This design was run with a modified .lib file in place of the original IHP SG13G2 PDK's. Gate delays, capacitances and power were changed (see the excerpt below), so these are not the results of the original IHP SG13G2. The PDK's .lef, .gds and wire RC files are unchanged.

<file path="src/rtl/pc_fetch_unit.sv">
// Program counter plus the instruction-fetch req/ack handshake into the instruction register.
// Latency: pc commits on the edge it is written; a fetch takes 2+ cycles, fetch_start to ir loaded.
// Backpressure: imem_req is held until imem_ack arrives or TIMEOUT expires; fetch_start outside IDLE is dropped.
module pc_fetch_unit #(
  parameter int unsigned           ADDR_WIDTH = 16,
  parameter int unsigned           DATA_WIDTH = 32,
  parameter logic [ADDR_WIDTH-1:0] RESET_PC   = '0,
  parameter logic [7:0]            TIMEOUT    = 8'd64
) (
  input  logic                  clk,
  input  logic                  rst,
  input  logic [ADDR_WIDTH-1:0] pc_next,
  input  logic                  pc_write,
  input  logic                  pc_write_cond,
  input  logic                  branch_ne,
  input  logic                  alu_zero,
  input  logic                  fetch_start,
  input  logic                  imem_ack,
  input  logic [DATA_WIDTH-1:0] imem_data,
  output logic [ADDR_WIDTH-1:0] pc,
  output logic                  imem_req,
  output logic [ADDR_WIDTH-1:0] imem_addr,
  output logic [DATA_WIDTH-1:0] ir,
  output logic                  ir_valid,
  output logic                  fetch_busy,
  output logic                  fetch_done,
  output logic                  fetch_err
);

  typedef enum logic [1:0] {
    ST_IDLE = 2'd0,
    ST_REQ  = 2'd1,
    ST_ERR  = 2'd2
  } state_t;

  state_t                state_q, state_d;
  logic [ADDR_WIDTH-1:0] pc_q, pc_d;
  logic [ADDR_WIDTH-1:0] addr_q, addr_d;
  logic                  req_q, req_d;
  logic [DATA_WIDTH-1:0] ir_q, ir_d;
  logic                  ir_valid_q, ir_valid_d;
  logic                  done_q, done_d;
  logic                  err_q, err_d;
  logic [7:0]            cnt_q, cnt_d;
  logic                  pc_en;

  // PC commit: unconditional write, or a branch whose zero-flag sense matches branch_ne.
  always_comb begin
    pc_en = pc_write | (pc_write_cond & (alu_zero ^ branch_ne));
    pc_d  = pc_en ? pc_next : pc_q;
  end

  // Fetch FSM next-state and datapath; the address is captured from the pre-update pc.
  always_comb begin
    state_d    = state_q;
    addr_d     = addr_q;
    req_d      = req_q;
    ir_d       = ir_q;
    ir_valid_d = ir_valid_q;
    done_d     = 1'b0;
    err_d      = err_q;
    cnt_d      = cnt_q;
    case (state_q)
      ST_IDLE: begin
        if (fetch_start) begin
          state_d    = ST_REQ;
          addr_d     = pc_q;
          req_d      = 1'b1;
          cnt_d      = 8'd0;
          ir_valid_d = 1'b0;
        end
      end
      ST_REQ: begin
        // An ack on the expiry cycle still completes the fetch.
        if (imem_ack) begin
          state_d    = ST_IDLE;
          ir_d       = imem_data;
          ir_valid_d = 1'b1;
          done_d     = 1'b1;
          req_d      = 1'b0;
        end else if (cnt_q == TIMEOUT - 8'd1) begin
          state_d = ST_ERR;
          req_d   = 1'b0;
          err_d   = 1'b1;
        end else begin
          cnt_d = cnt_q + 8'd1;
        end
      end
      ST_ERR: begin
        state_d = ST_ERR;
      end
      default: begin
        state_d = ST_IDLE;
        req_d   = 1'b0;
      end
    endcase
  end

  // State registers with synchronous reset taking priority over everything.
  always_ff @(posedge clk) begin
    if (rst) begin
      state_q    <= ST_IDLE;
      pc_q       <= RESET_PC;
      addr_q     <= '0;
      req_q      <= 1'b0;
      ir_q       <= '0;
      ir_valid_q <= 1'b0;
      done_q     <= 1'b0;
      err_q      <= 1'b0;
      cnt_q      <= 8'd0;
    end else begin
      state_q    <= state_d;
      pc_q       <= pc_d;
      addr_q     <= addr_d;
      req_q      <= req_d;
      ir_q       <= ir_d;
      ir_valid_q <= ir_valid_d;
      done_q     <= done_d;
      err_q      <= err_d;
      cnt_q      <= cnt_d;
    end
  end

  assign pc         = pc_q;
  assign imem_req   = req_q;
  assign imem_addr  = addr_q;
  assign ir         = ir_q;
  assign ir_valid   = ir_valid_q;
  assign fetch_busy = (state_q == ST_REQ);
  assign fetch_done = done_q;
  assign fetch_err  = err_q;

endmodule

</file>
<file path="config.mk">
export PLATFORM = ihp-sg13g2
export DESIGN_NAME = pc_fetch_unit
export DESIGN_NICKNAME = d
export VERILOG_FILES = /design/src/rtl/pc_fetch_unit.sv
export SDC_FILE = /design/constraint.sdc
export NUM_CORES = 1
export LEC_CHECK = 0
export CORE_MARGIN = 18
export CORE_UTILIZATION = 49
export CTS_CLUSTER_SIZE = 6
export DETAILED_ROUTE_END_ITERATION = 10
export DONT_BUFFER_PORTS = 1
export LIB_FILES = /design/modified/sg13g2_stdcell_typ_1p20V_25C.lib
export PLACE_DENSITY = 0.68
export REMOVE_ABC_BUFFERS = 1
export SETUP_SLACK_MARGIN = 0.15
export SYNTH_ARGS = -nofsm -noshare
export SYNTH_HDL_FRONTEND = slang
export SYNTH_SLANG_ARGS = --single-unit
</file>
<file path="constraint.sdc">
create_clock -name clk -period 1.26 [get_ports clk]
set_input_delay 0.126 -clock clk [delete_from_list [all_inputs] [get_ports clk]]
set_output_delay 0.126 -clock clk [all_outputs]
set_load 0.02 [all_outputs]
</file>
<file path="ihp-sg13g2_excerpts/config.mk">
# Some lines of ihp-sg13g2/config.mk
# The design's config.mk overrides what is set with ?=.
export DONT_USE_CELLS += \
sg13g2_lgcp_1 \
sg13g2_sighold \
sg13g2_slgcp_1 \
sg13g2_dfrbp_2
export CORE_MARGIN ?= 17.5
export PLACE_DENSITY ?= 0.65
export MIN_ROUTING_LAYER    ?= Metal2
export MAX_ROUTING_LAYER    ?= Metal5
</file>
<file path="ihp-sg13g2_excerpts/tech.lef">
# Some lines of ihp-sg13g2/lef/sg13g2_tech.lef
LAYER Metal1
  TYPE ROUTING ;
  DIRECTION HORIZONTAL ;
  PITCH 0.42 ;
  WIDTH 0.16 ;
END Metal1
LAYER Metal2
  TYPE ROUTING ;
  DIRECTION VERTICAL ;
  PITCH 0.48 ;
  WIDTH 0.20 ;
END Metal2
LAYER Metal3
  TYPE ROUTING ;
  DIRECTION HORIZONTAL ;
  PITCH 0.42 ;
  WIDTH 0.20 ;
END Metal3
LAYER Metal4
  TYPE ROUTING ;
  DIRECTION VERTICAL ;
  PITCH 0.48 ;
  WIDTH 0.20 ;
END Metal4
LAYER Metal5
  TYPE ROUTING ;
  DIRECTION HORIZONTAL ;
  PITCH 0.42 ;
  WIDTH 0.20 ;
END Metal5
# Some lines of ihp-sg13g2/lef/sg13g2_stdcell.lef
SITE CoreSite
  CLASS CORE ;
  SIZE 0.48 BY 3.78 ;
END CoreSite
</file>
<file path="ihp-sg13g2_excerpts/setRC.tcl">
# Some lines of ihp-sg13g2/setRC.tcl
# Resistance in kohm and capacitance in pF, per um of wire. Final timing uses extracted values instead.
set_layer_rc -layer Metal2 -resistance 2.53519E-03 -capacitance 1.69121E-04
set_layer_rc -layer Metal3 -resistance 1.54329E-03 -capacitance 1.82832E-04
set_layer_rc -layer Metal4 -resistance 6.31424E-04 -capacitance 1.66454E-04
set_layer_rc -layer Metal5 -resistance 6.84051E-04 -capacitance 8.57431E-05
set_wire_rc -signal -resistance 2.07259E-03 -capacitance 1.73072E-04
set_wire_rc -clock -resistance 2.48603E-03 -capacitance 1.44812E-04
</file>
<file path="ihp-sg13g2_excerpts/modified/cells.lib">
/* Modified .lib (not the original IHP SG13G2 values) */
/* An excerpt, not the whole library; the values are the modified ones that the flow read. It holds,
   for a selection of cell families, the type with the most instances after synthesis of run 1. It
   also covers part of the worst setup path after layout of run 1. Delay tables are given for some
   arcs of that path, cut to the rows and columns near its slews and loads. The other tables are
   samples, cut to their first index points. Everything else is left out. */
/* /design/modified/sg13g2_stdcell_typ_1p20V_25C.lib (modified) */
library (sg13g2_stdcell_typ_1p20V_25C) {
  delay_model : table_lookup;
  capacitive_load_unit (1,pf);
  leakage_power_unit : "1pW";
  time_unit : "1ns";
  voltage_unit : "1V";
  input_threshold_pct_fall : 50;
  input_threshold_pct_rise : 50;
  nom_voltage : 1.2;
  output_threshold_pct_fall : 50;
  output_threshold_pct_rise : 50;
  slew_lower_threshold_pct_fall : 20;
  slew_lower_threshold_pct_rise : 20;
  slew_upper_threshold_pct_fall : 80;
  slew_upper_threshold_pct_rise : 80;
  power_lut_template (POWER_7x7ds1) {
    variable_1 : input_transition_time;
    variable_2 : total_output_net_capacitance;
  }
  lu_table_template (TIMING_DELAY_7x7ds1) {
    variable_1 : input_net_transition;
    variable_2 : total_output_net_capacitance;
  }
  power_lut_template (passive_POWER_7x1ds1) {
    variable_1 : input_transition_time;
  }
  cell (sg13g2_a21oi_1) {
    area : 9.072;
    cell_leakage_power : 50.3699;
    pin (Y) {
      direction : "output";
      function : "!((A1*A2)+B1)";
      timing () {
        related_pin : "A1";
        timing_sense : negative_unate;
        timing_type : combinational;
        cell_rise (TIMING_DELAY_7x7ds1) {
          index_1 ("0.0186, 0.0966");
          index_2 ("0.001, 0.0234, 0.039");
          values ( \
            "0.0248624, 0.0947126, 0.14243", \
            "0.0385033, 0.111916, 0.159858" \
          );
        }
      }
      internal_power () {
        related_pin : "B1";
        rise_power (POWER_7x7ds1) {
          index_1 ("0.0186, 0.0966");
          index_2 ("0.001, 0.0234, 0.039");
          values ( \
            "0.00220478, 0.00264468, 0.0026041", \
            "0.00214634, 0.00240001, 0.00244723" \
          );
        }
      }
    }
    pin (A1) {
      direction : "input";
      capacitance : 0.00217002;
      rise_capacitance : 0.00214986;
      fall_capacitance : 0.00219018;
    }
    pin (A2) {
      direction : "input";
      capacitance : 0.00219563;
      rise_capacitance : 0.00222899;
      fall_capacitance : 0.00216228;
    }
    pin (B1) {
      direction : "input";
      capacitance : 0.00207237;
      rise_capacitance : 0.00212314;
      fall_capacitance : 0.00202161;
    }
  }
  cell (sg13g2_and2_1) {
    area : 9.072;
    cell_leakage_power : 63.3006;
    pin (X) {
      direction : "output";
      function : "(A*B)";
      timing () {
        related_pin : "B";
        timing_sense : positive_unate;
        timing_type : combinational;
        cell_rise (TIMING_DELAY_7x7ds1) {
          index_1 ("0.0186, 0.0966");
          index_2 ("0.001, 0.0234");
          values ( \
            "0.0559829, 0.110369", \
            "0.0804078, 0.135417" \
          );
        }
      }
    }
    pin (A) {
      direction : "input";
      capacitance : 0.00249171;
      rise_capacitance : 0.00249348;
      fall_capacitance : 0.00248993;
    }
    pin (B) {
      direction : "input";
      capacitance : 0.0024854;
      rise_capacitance : 0.00253771;
      fall_capacitance : 0.00243309;
    }
  }
  cell (sg13g2_buf_1) {
    area : 7.2576;
    cell_leakage_power : 72.8092;
    pin (X) {
      direction : "output";
      function : "A";
      timing () {
        related_pin : "A";
        timing_sense : positive_unate;
        timing_type : combinational;
        cell_rise (TIMING_DELAY_7x7ds1) {
          index_1 ("0.0186, 0.0966, 0.174, 0.3294");
          index_2 ("0.001, 0.0234, 0.039");
          values ( \
            "0.0417488, 0.0968646, 0.133468", \
            "0.0696984, 0.125352, 0.162015", \
            "0.0871819, 0.143454, 0.180048", \
            "0.111643, 0.170271, 0.206796" \
          );
        }
      }
    }
    pin (A) {
      direction : "input";
      capacitance : 0.00194652;
      rise_capacitance : 0.00197175;
      fall_capacitance : 0.00192128;
    }
  }
  cell (sg13g2_dfrbpq_1) {
    area : 48.9888;
    cell_leakage_power : 193.996;
    pin (Q) {
      direction : "output";
      function : "IQ";
      timing () {
        related_pin : "CLK";
        timing_sense : non_unate;
        timing_type : rising_edge;
        cell_fall (TIMING_DELAY_7x7ds1) {
          index_1 ("0.0186, 0.0966, 0.174");
          index_2 ("0.0234, 0.039, 0.0648");
          values ( \
            "0.125471, 0.146239, 0.180515", \
            "0.148112, 0.168962, 0.203221", \
            "0.163264, 0.184091, 0.218339" \
          );
        }
      }
    }
    pin (CLK) {
      direction : "input";
      capacitance : 0.00199417;
      rise_capacitance : 0.00213793;
      fall_capacitance : 0.00182645;
      internal_power () {
        rise_power (passive_POWER_7x1ds1) {
          index_1 ("0.0186, 0.0966, 0.174");
          values ( \
            "0.0112677, 0.0108737, 0.0109006" \
          );
        }
      }
    }
    pin (D) {
      direction : "input";
      capacitance : 0.00102213;
      rise_capacitance : 0.00101486;
      fall_capacitance : 0.0010294;
    }
    pin (RESET_B) {
      direction : "input";
      capacitance : 0.0036624;
      rise_capacitance : 0.00366954;
      fall_capacitance : 0.00365643;
    }
    ff (IQ,IQN) {
      clear : "RESET_B'";
      clocked_on : "CLK";
      next_state : "D";
    }
  }
  cell (sg13g2_inv_1) {
    area : 5.4432;
    cell_leakage_power : 34.0217;
    pin (Y) {
      direction : "output";
      function : "!(A)";
    }
    pin (A) {
      direction : "input";
      capacitance : 0.0029248;
      rise_capacitance : 0.00297758;
      fall_capacitance : 0.00287202;
    }
  }
  cell (sg13g2_inv_4) {
    area : 10.8864;
    pin (Y) {
      direction : "output";
      function : "!(A)";
      timing () {
        related_pin : "A";
        timing_sense : negative_unate;
        timing_type : combinational;
        cell_rise (TIMING_DELAY_7x7ds1) {
          index_1 ("0.0186, 0.0966");
          index_2 ("0.001, 0.0936, 0.156");
          values ( \
            "0.0126996, 0.0641513, 0.0971402", \
            "0.0236102, 0.0963862, 0.130652" \
          );
        }
      }
    }
    pin (A) {
      direction : "input";
      capacitance : 0.0114455;
      rise_capacitance : 0.0116507;
      fall_capacitance : 0.0112402;
    }
  }
  cell (sg13g2_mux2_1) {
    area : 18.144;
    cell_leakage_power : 194.608;
    pin (X) {
      direction : "output";
      function : "(!S*A0)+(S*A1)";
      timing () {
        related_pin : "A0";
        timing_sense : positive_unate;
        timing_type : combinational;
        cell_rise (TIMING_DELAY_7x7ds1) {
          index_1 ("0.0186, 0.0966");
          index_2 ("0.001, 0.0234");
          values ( \
            "0.0800954, 0.151691", \
            "0.1161, 0.188033" \
          );
        }
      }
    }
    pin (A0) {
      direction : "input";
      capacitance : 0.00275274;
      rise_capacitance : 0.00279478;
      fall_capacitance : 0.0027107;
    }
    pin (A1) {
      direction : "input";
      capacitance : 0.00285576;
      rise_capacitance : 0.00289763;
      fall_capacitance : 0.0028139;
    }
    pin (S) {
      direction : "input";
      capacitance : 0.00499981;
      rise_capacitance : 0.00504562;
      fall_capacitance : 0.00495399;
    }
  }
  cell (sg13g2_nand2_1) {
    area : 7.2576;
    cell_leakage_power : 31.6858;
    pin (Y) {
      direction : "output";
      function : "!(A*B)";
      timing () {
        related_pin : "B";
        timing_sense : negative_unate;
        timing_type : combinational;
        cell_fall (TIMING_DELAY_7x7ds1) {
          index_1 ("0.0966, 0.174, 0.3294");
          index_2 ("0.001, 0.0234");
          values ( \
            "0.0340258, 0.0940842", \
            "0.0421636, 0.111925", \
            "0.0526299, 0.141124" \
          );
        }
      }
      internal_power () {
        related_pin : "B";
        rise_power (POWER_7x7ds1) {
          index_1 ("0.0186, 0.0966");
          index_2 ("0.001, 0.0234, 0.039");
          values ( \
            "0.00199488, 0.00214576, 0.00212052", \
            "0.00183887, 0.00200654, 0.00201186" \
          );
        }
      }
    }
    pin (A) {
      direction : "input";
      capacitance : 0.00227988;
      rise_capacitance : 0.00231284;
      fall_capacitance : 0.00224693;
    }
    pin (B) {
      direction : "input";
      capacitance : 0.00235271;
      rise_capacitance : 0.00244586;
      fall_capacitance : 0.00225956;
    }
  }
  cell (sg13g2_nand2b_2) {
    area : 14.5152;
    pin (Y) {
      direction : "output";
      function : "!(!A_N*B)";
      timing () {
        related_pin : "A_N";
        timing_sense : positive_unate;
        timing_type : combinational;
        cell_fall (TIMING_DELAY_7x7ds1) {
          index_1 ("0.0186, 0.0966");
          index_2 ("0.001, 0.0468");
          values ( \
            "0.0480018, 0.107293", \
            "0.0697606, 0.12918" \
          );
        }
      }
    }
    pin (A_N) {
      direction : "input";
      capacitance : 0.00173775;
      rise_capacitance : 0.00176335;
      fall_capacitance : 0.00171215;
    }
    pin (B) {
      direction : "input";
      capacitance : 0.00443637;
      rise_capacitance : 0.00450962;
      fall_capacitance : 0.00436312;
    }
  }
  cell (sg13g2_nor2_1) {
    area : 7.2576;
    cell_leakage_power : 36.4863;
    pin (Y) {
      direction : "output";
      function : "!(A+B)";
      timing () {
        related_pin : "A";
        timing_sense : negative_unate;
        timing_type : combinational;
        cell_rise (TIMING_DELAY_7x7ds1) {
          index_1 ("0.0186, 0.0966, 0.174");
          index_2 ("0.001, 0.0234");
          values ( \
            "0.0343973, 0.141792", \
            "0.0538007, 0.167313", \
            "0.0643438, 0.189581" \
          );
        }
      }
    }
    pin (A) {
      direction : "input";
      capacitance : 0.00319271;
      rise_capacitance : 0.00316279;
      fall_capacitance : 0.00322264;
    }
    pin (B) {
      direction : "input";
      capacitance : 0.00306501;
      rise_capacitance : 0.00314241;
      fall_capacitance : 0.00298761;
    }
  }
  cell (sg13g2_o21ai_1) {
    area : 9.072;
    cell_leakage_power : 48.1232;
    pin (Y) {
      direction : "output";
      function : "!((A1+A2)*B1)";
      timing () {
        related_pin : "A1";
        timing_sense : negative_unate;
        timing_type : combinational;
        cell_rise (TIMING_DELAY_7x7ds1) {
          index_1 ("0.0186, 0.0966");
          index_2 ("0.001, 0.0234, 0.039");
          values ( \
            "0.0454522, 0.152066, 0.225069", \
            "0.0648368, 0.174102, 0.247297" \
          );
        }
      }
    }
    pin (A1) {
      direction : "input";
      capacitance : 0.00300068;
      rise_capacitance : 0.00308312;
      fall_capacitance : 0.00291824;
    }
    pin (A2) {
      direction : "input";
      capacitance : 0.00297313;
      rise_capacitance : 0.00313951;
      fall_capacitance : 0.00280676;
    }
    pin (B1) {
      direction : "input";
      capacitance : 0.00285657;
      rise_capacitance : 0.00293666;
      fall_capacitance : 0.00277648;
    }
  }
  cell (sg13g2_tiehi) {
    area : 7.2576;
    cell_leakage_power : 31.3557;
    pin (L_HI) {
      direction : "output";
      function : "1";
    }
  }
  cell (sg13g2_xor2_1) {
    area : 14.5152;
    cell_leakage_power : 73.9268;
    pin (X) {
      direction : "output";
      function : "(A^B)";
      timing () {
        related_pin : "A";
        timing_sense : non_unate;
        timing_type : combinational;
        cell_rise (TIMING_DELAY_7x7ds1) {
          index_1 ("0.0186, 0.0966, 0.174");
          index_2 ("0.001, 0.0234");
          values ( \
            "0.0340612, 0.110587", \
            "0.050657, 0.129785", \
            "0.060813, 0.145945" \
          );
        }
      }
    }
    pin (A) {
      direction : "input";
      capacitance : 0.00459622;
      rise_capacitance : 0.00465092;
      fall_capacitance : 0.0045415;
    }
    pin (B) {
      direction : "input";
      capacitance : 0.00410849;
      rise_capacitance : 0.00417342;
      fall_capacitance : 0.00404356;
    }
  }
}
</file>
# results with the modified .lib
; The excerpt's cells in the synthesized netlist of run 1
[synth_cell_usage]
columns = cell, n, area_um2
row1 = nand2_1, 134, 972.5
row2 = dfrbpq_1, 78, 3821.1
row3 = a21oi_1, 76, 689.5
row4 = buf_1, 18, 130.6
row5 = inv_1, 9, 49.0
row6 = and2_1, 6, 54.4
row7 = nor2_1, 5, 36.3
row8 = o21ai_1, 4, 36.3
row9 = mux2_1, 2, 36.3
row10 = nand2b_2, 1, 14.5
row11 = xor2_1, 1, 14.5
row12 = inv_4, 1, 10.9
row13 = tiehi, 1, 7.3
row14 = other types (17), 37, 437.2
row15 = total, 373, 6310.4

; Worst setup path after layout of run 1, arc by arc
; With extracted wires. A load is pins plus wire; the timer also models wire resistance, so a delay can differ from the table's value at that load.
[layout_path_start]
path_kind = register -> register
launch_clk_at_ns = 0.2503
[layout_path_arcs]
columns = cell, pins, edge_in_out, wire_delay_in_ns, input_slew_ns, fanout, output_load_pF, arc_delay_ns, t_out_ns
row1 = dfrbpq_1, CLK to Q, rise to fall, 0.0000, 0.0249, 8, 0.0280, 0.1332, 0.3835
row2 = nand2b_2, A_N to Y, fall to fall, 0.0001, 0.0548, 4, 0.0287, 0.0937, 0.4772
row3 = inv_4, A to Y, fall to rise, 0.0004, 0.0574, 8, 0.0548, 0.0538, 0.5314
row4 = and2_1, B to X, rise to rise, 0.0005, 0.0519, 6, 0.0231, 0.1200, 0.6519
row5 = buf_1, A to X, rise to rise, 0.0004, 0.0807, 8, 0.0292, 0.1329, 0.7852
row6 = buf_1, A to X, rise to rise, 0.0007, 0.1050, 8, 0.0307, 0.1442, 0.9301
row7 = nand2_1, B to Y, rise to fall, 0.0005, 0.1102, 1, 0.0067, 0.0511, 0.9816
row8 = a21oi_1, A1 to Y, fall to rise, 0.0001, 0.0326, 1, 0.0031, 0.0339, 1.0156
[layout_path_end]
t_arrival_ns = 1.0156
t_required_ns = 1.4392
slack_ns = 0.4236

# results with the modified .lib
==> flow_metrics.tcl, run 1 <==
set metrics [dict create \
    status "finished with violations" \
    violations "max-fanout violations" \
    power.density_nw_per_um2 669 \
    max-vdd-ir-drop_uv 12500 \
    yosys_warnings 1 \
    grt_max_degree 73 \
    n_fill_cell 607 \
    grt_pass1_wl_mm 20.9 \
    antenna_found_initial 0 \
    p_leak_nw 160 \
    cp_slowest_cell "buf_1" \
    cts_inserted_buffers 17 \
    fin_setup_tns_ps 0 \
    ctsHoldBuffers 57 \
    taps 0 \
    setup-violations-final 0 \
    wl_per_cell_um 25.6 \
    min_path_type "in -> reg" \
    vias_per_cell 5.59 \
    gr-usage-all-layers 0.0840 \
    tightest_slew_ps 252 \
    p_int_mw 4.72 \
    critPathMaxFanout 8 \
    num_antenna_cells 0 \
    io_buffers 0 \
    fin_crit_sh 0.664 \
    ios 125 \
    sequentialPowerShare 0.663 \
    drt_wl_total_mm 13.6 \
    grt_pass1_vias 2983 \
    cts_setup_buffers 0 \
    fin_worst_skew_ps 2.97 \
    clk_path_buf_depth 2 \
    syn_avg_cell_area_um2 16.9 \
    drtAntennaViolNets 0 \
    critical_path.endpoint_type "flip-flop" \
    area_growth_syn_to_layout_pct 30.2 \
    cts.sinks 78 \
    htree_levels 4 \
    cp.arrival_ps 1020 \
    finalHoldViolations 0 \
    layout_setup_ws_ps 424 \
    die_x_um 149 \
    rsz0062_at_grt "no" \
    path_class "reg -> reg" \
    place_ws_ps 426 \
    fmax_ghz 1.20 \
    power_frac_comb 0.058 \
    cp.required_ps 1440 \
    gp_congestion 0.553 \
    core_area_um2 12400 \
    post_cts_resized 0 \
    maxCapViolCount 0 \
    initial_core_util 0.510 \
    dp_hpwl_mm 9.39 \
    fanout_violations 1 \
    drc 0 \
    netlist_area_um2 6310 \
    crit_path_frequent_cell "buf_1" \
    cts_tree "built" \
    yosysUniqueCellTypes 30 \
    num_vias 2974 \
    max_stage_delay_ps 140 \
    min_period_ps 836 \
    synth-main-ff-cell "dfrbpq_1" \
    syn_inst 373 \
    clk_latency_ps 250 \
    first_iter_violations 173 \
    cts-root-buf "buf_4" \
    crit_path_cell_trace "nand2b_2 > inv_4 > and2_1 > buf_1 > buf_1 > nand2_1 > a21oi_1" \
    die_area_um2 22300 \
    startpoint_type "flip-flop" \
    grt_overflow 0 \
    p_switching_mw 0.779 \
    nets 588 \
    rows 29 \
    layout-drive-gt1-share 0.0432 \
    whs_ps 24.0 \
    p_sw_frac 0.142 \
    synth-seq-cells 78 \
    first_pass_iters 4 \
    path_clk_slew_ps 30 \
    die_height_um 149 \
    slew_headroom 0.899 \
    drv_slew 0 \
    seq_area_frac_synth 0.606 \
    p_clk_frac 0.279 \
]
[final timing paths]
check	from	cells after the start	to	slack [ps]
min	imem_ack	3	ir[11]	20
max reg2reg	state_q[1]	7	ir[9]	420
min reg2reg	cnt_q[7]	2	cnt_q[6]	180
max	state_q[1]	7	ir[9]	420
[critical path, delay by kind of cell, from the launching register on]
family	cells	cell delay (ps)
buffers and inverters	3	320
and+or+nand+nor	3	260
DFF	1	130
AOI/OAI and AO/OA	1	30
[registers in the layout, summed over array words and instances, names as in the netlist]
register,count
state_q,2
cnt_q,8
fetch_err,1
ir_valid,1
fetch_done,1
ir,32
pc,16
imem_addr,16
imem_req,1
[area by class of cell]
type	instances	area, um2	area share
clock buffers	19	410	0.0499
inverters	10	59.9	0.00729
multi-input cells	260	2210	0.269
flip-flops and latches	78	3820	0.465
tie cells	78	566	0.0689
repair buffers	87	1150	0.140
[synth_stat cells (2+ instances only)]
| cell type | count | area [um2] |
|---|---|---|
| a21o_1 | 4 | 50.8 |
| a21oi_1 | 76 | 689 |
| a221oi_1 | 3 | 43.5 |
| a22oi_1 | 2 | 21.7 |
| and2_1 | 6 | 54.4 |
| buf_1 | 18 | 131 |
| buf_2 | 3 | 27.2 |
| buf_4 | 2 | 29.0 |
| dfrbpq_1 | 78 | 3820 |
| inv_1 | 9 | 49.0 |
| mux2_1 | 2 | 36.3 |
| nand2_1 | 134 | 973 |
| nand2b_1 | 2 | 18.1 |
| nand3_1 | 3 | 27.2 |
| nand4_1 | 6 | 65.3 |
| nor2_1 | 5 | 36.3 |
| nor2b_1 | 2 | 18.1 |
| nor3_1 | 2 | 18.1 |
| nor4_1 | 2 | 21.8 |
| o21ai_1 | 4 | 36.3 |
[stage by stage]
stage               utilization  power (mW)  cell area [um2]  std cells
CTS                       0.657        5.52             8120        519
global route              0.665        5.69             8220        532
global placement          0.548        3.84             6780        443
finish                    0.665        5.50             8220        532
floorplan                     -        3.77             6660        426
detailed placement        0.548        3.84             6780        443
[layout by cell type (no fill, tap or decap), drive strengths merged]
cell type	Yosys	layout
a21o	4	4
nor4	2	2
nor2	5	5
and2	6	6
dfrbpq	78	78
and3	1	1
a221oi	3	3
o21ai	4	4
nand3	3	3
dlygate4sd3	0	57
and4	2	2
nor2b	2	2
a21oi	76	76
nor3	3	3
nand2b	3	3
nand4	6	6
a22oi	2	2
mux2	2	2
buf	24	49
tiehi	1	78
xor2	1	1
nand3b	1	1
inv	10	10
nand2	134	134
[power groups by stage]
stage                     Combinational (mW)  Sequential, mW  Clock [mW]
final                                  0.319            3.65        1.53
after floorplan                        0.119            3.65           0
after global routing                   0.361            3.66        1.67
after CTS                              0.304            3.65        1.57
after global placement                 0.161            3.67           0
after detailed placement               0.165            3.68           0
[routing by layer]
layer   track usage  wire (um)
Metal5            0          0
Metal4            0        384
Metal3        0.120       5420
Metal2        0.229       7810
[cell families (layout without fill, tap and decap cells)]
kind of cell / after synthesis / count (layout) / share of synthesized area
AO/OA/AOI/OAI: 89 / 89 / 0.133
XOR/XNOR: 1 / 1 / 0.00230
buffers and inverters: 34 / 116 / 0.0428
flip-flops: 78 / 78 / 0.606
multiplexers: 2 / 2 / 0.00575
other: 1 / 78 / 0.00115
AND/OR/NAND/NOR: 168 / 168 / 0.209
Power figures use the tool's default switching activity.
==> run 2: changes to the inputs <==
==> constraint.sdc (replaced) <==
create_clock -name clk -period 0.8 [get_ports clk]
set_input_delay 0.08 -clock clk [delete_from_list [all_inputs] [get_ports clk]]
set_output_delay 0.08 -clock clk [all_outputs]
set_load 0.02 [all_outputs]
# results with the modified .lib
==> run 2 against run 1 <==
Effect of this change: the flow finishes with violations (negative hold slack, max-fanout violations); sequential power increased by 58%; first-iteration DRC count fell by 5.8%; count of clock-buffer cells in the layout is the same; maximum frequency is 25% higher; hold slack got worse by 89 ps; sequential cell count did not move; critical path type unchanged.
==> flow_metrics.tcl, run 2 (synthesis gave the netlist of run 1 again) <==
set metrics [dict create \
    drv_slew 0 \
    fmax_ghz 1.49 \
    die_height_um 149 \
    first_iter_violations 163 \
    fin_setup_tns_ps 0 \
    tightest_slew_ps 216 \
    maxCapViolCount 0 \
    final_cell_area_um2 8470 \
    largest_reg_flops 32 \
    path_clk_slew_ps 20 \
    whs_ps -64.5 \
    initial_core_util 0.510 \
    busiest_layer "Metal2" \
    gr-usage-all-layers 0.0833 \
    rr_endpoint "ir[19]" \
    clk_path_buf_depth 2 \
    grt_pass1_wl_mm 20.5 \
    path_class "reg -> reg" \
    total_power_mw 8.69 \
    fanout_violations 3 \
    vias_per_cell 5.48 \
    dpl_cell_area_um2 6840 \
    critical_path.endpoint_type "flip-flop" \
    min_path_type "in -> reg" \
    cts-root-buf "buf_4" \
    cts_inserted_buffers 17 \
    n_fill_cell 586 \
    fin_crit_sh 0.840 \
    violations "negative hold slack, max-fanout violations" \
    clk_latency_ps 250 \
    slew_headroom 0.914 \
    die_area_um2 22300 \
    hold_path_end "fetch_done" \
    taps 0 \
    final_common_cell "nand2_1" \
    grt_max_degree 78 \
    cp.required_ps 980 \
    setup-violations-final 0 \
    drc 0 \
    hold_path.startpoint "rst" \
    die_x_um 149 \
    finalHoldViolations 14 \
    gp_congestion 0.558 \
    core_area_um2 12400 \
    metal3_usage 0.116 \
    first_pass_iters 4 \
    max-vdd-ir-drop_uv 10000 \
    hold_depth 2 \
    fin_worst_skew_ps 1.35 \
    power.density_nw_per_um2 1030 \
    layout_common_cells "133 x nand2_1, 78 x tiehi, 76 x a21oi_1" \
    p_leak_nw 159 \
    layout-drive-gt1-share 0.0755 \
    drtAntennaViolNets 0 \
    rows 29 \
    cp.arrival_ps 850 \
    cts.sinks 78 \
    io_buffers 0 \
    cts_tree "built" \
    metal2_usage 0.230 \
    ios 125 \
    area_growth_syn_to_layout_pct 34.3 \
    r2r_slack_ps 130 \
    nets 599 \
    antenna_found_initial 0 \
    status "finished with violations" \
    grt_overflow 0 \
    num_antenna_cells 0 \
    rsz0062_at_grt "yes" \
    startpoint_type "flip-flop" \
    htree_levels 4 \
    ff_latch_area_um2 3830 \
    r2r-start "state_q[1]" \
    grt_pass1_vias 2973 \
    grtUsagemetal4 0 \
    worst_r2r_path_depth 7 \
    multi_input_area_um2 2220 \
    min_period_ps 672 \
    dp_hpwl_mm 9.70 \
    wl_per_cell_um 25.6 \
    drt_wl_total_mm 13.9 \
    critPathMaxFanout 8 \
    num_vias 2978 \
]
run 2: per-stage QoR:
| step | worst slack (ps) | cells | util |
|---|---|---|---|
| floorplan | 141 | 426 | - |
| global placement | 89.9 | 451 | 0.553 |
| detailed placement | 91.9 | 451 | 0.553 |
| CTS | 151 | 525 | 0.658 |
| global route | 81.3 | 543 | 0.685 |
| finish | 128 | 543 | 0.685 |
run 2: report_power, final:
part           internal [mW]  total [mW]  switching (mW)
Combinational          0.303       0.543           0.240
Sequential              5.59        5.75           0.160
Clock                   1.59        2.40           0.818
Total                   7.48        8.69            1.22
run 2: how the worst max path moves through the flow:
stage | startpoint | to | depth (start not counted)
finish | state_q[1] | ir[19] | 7
CTS | cnt_q[0] | cnt_q[3] | 4
global placement | cnt_q[1] | cnt_q[3] | 4
global route | state_q[1] | ir[19] | 7
detailed placement | cnt_q[2] | cnt_q[3] | 4
floorplan | cnt_q[1] | cnt_q[3] | 4
run 2: cell type report:
cell class                 count  area share
sequential                    78       0.452
multi-input combinational    260       0.262
timing repair buffer          98       0.164
tie                           78      0.0668
clock buffer                  19      0.0484
inverter                      10     0.00707
run 2: worst max-delay path, stage by stage, from the launching register on:
cell      delay [ps]
dfrbpq_1         130
nand2b_2          90
inv_4             50
and2_2           150
buf_1             70
buf_1             50
nand2_1           30
a21oi_1           30
run 2: timing repair:
action,CTS,global route
setup buffers,3,10
resized for setup,5,15
endpoints found under the hold margin,76,60
pin swaps,2,4
hold buffers,52,8
endpoints found under the setup margin,33,53
cloned,0,0
run 2: metal layers:
layer,routed length (um),up-vias
Metal3,5180,76
Metal4,424,0
Metal1,-,1564
Metal5,0,-
Metal2,8320,1338
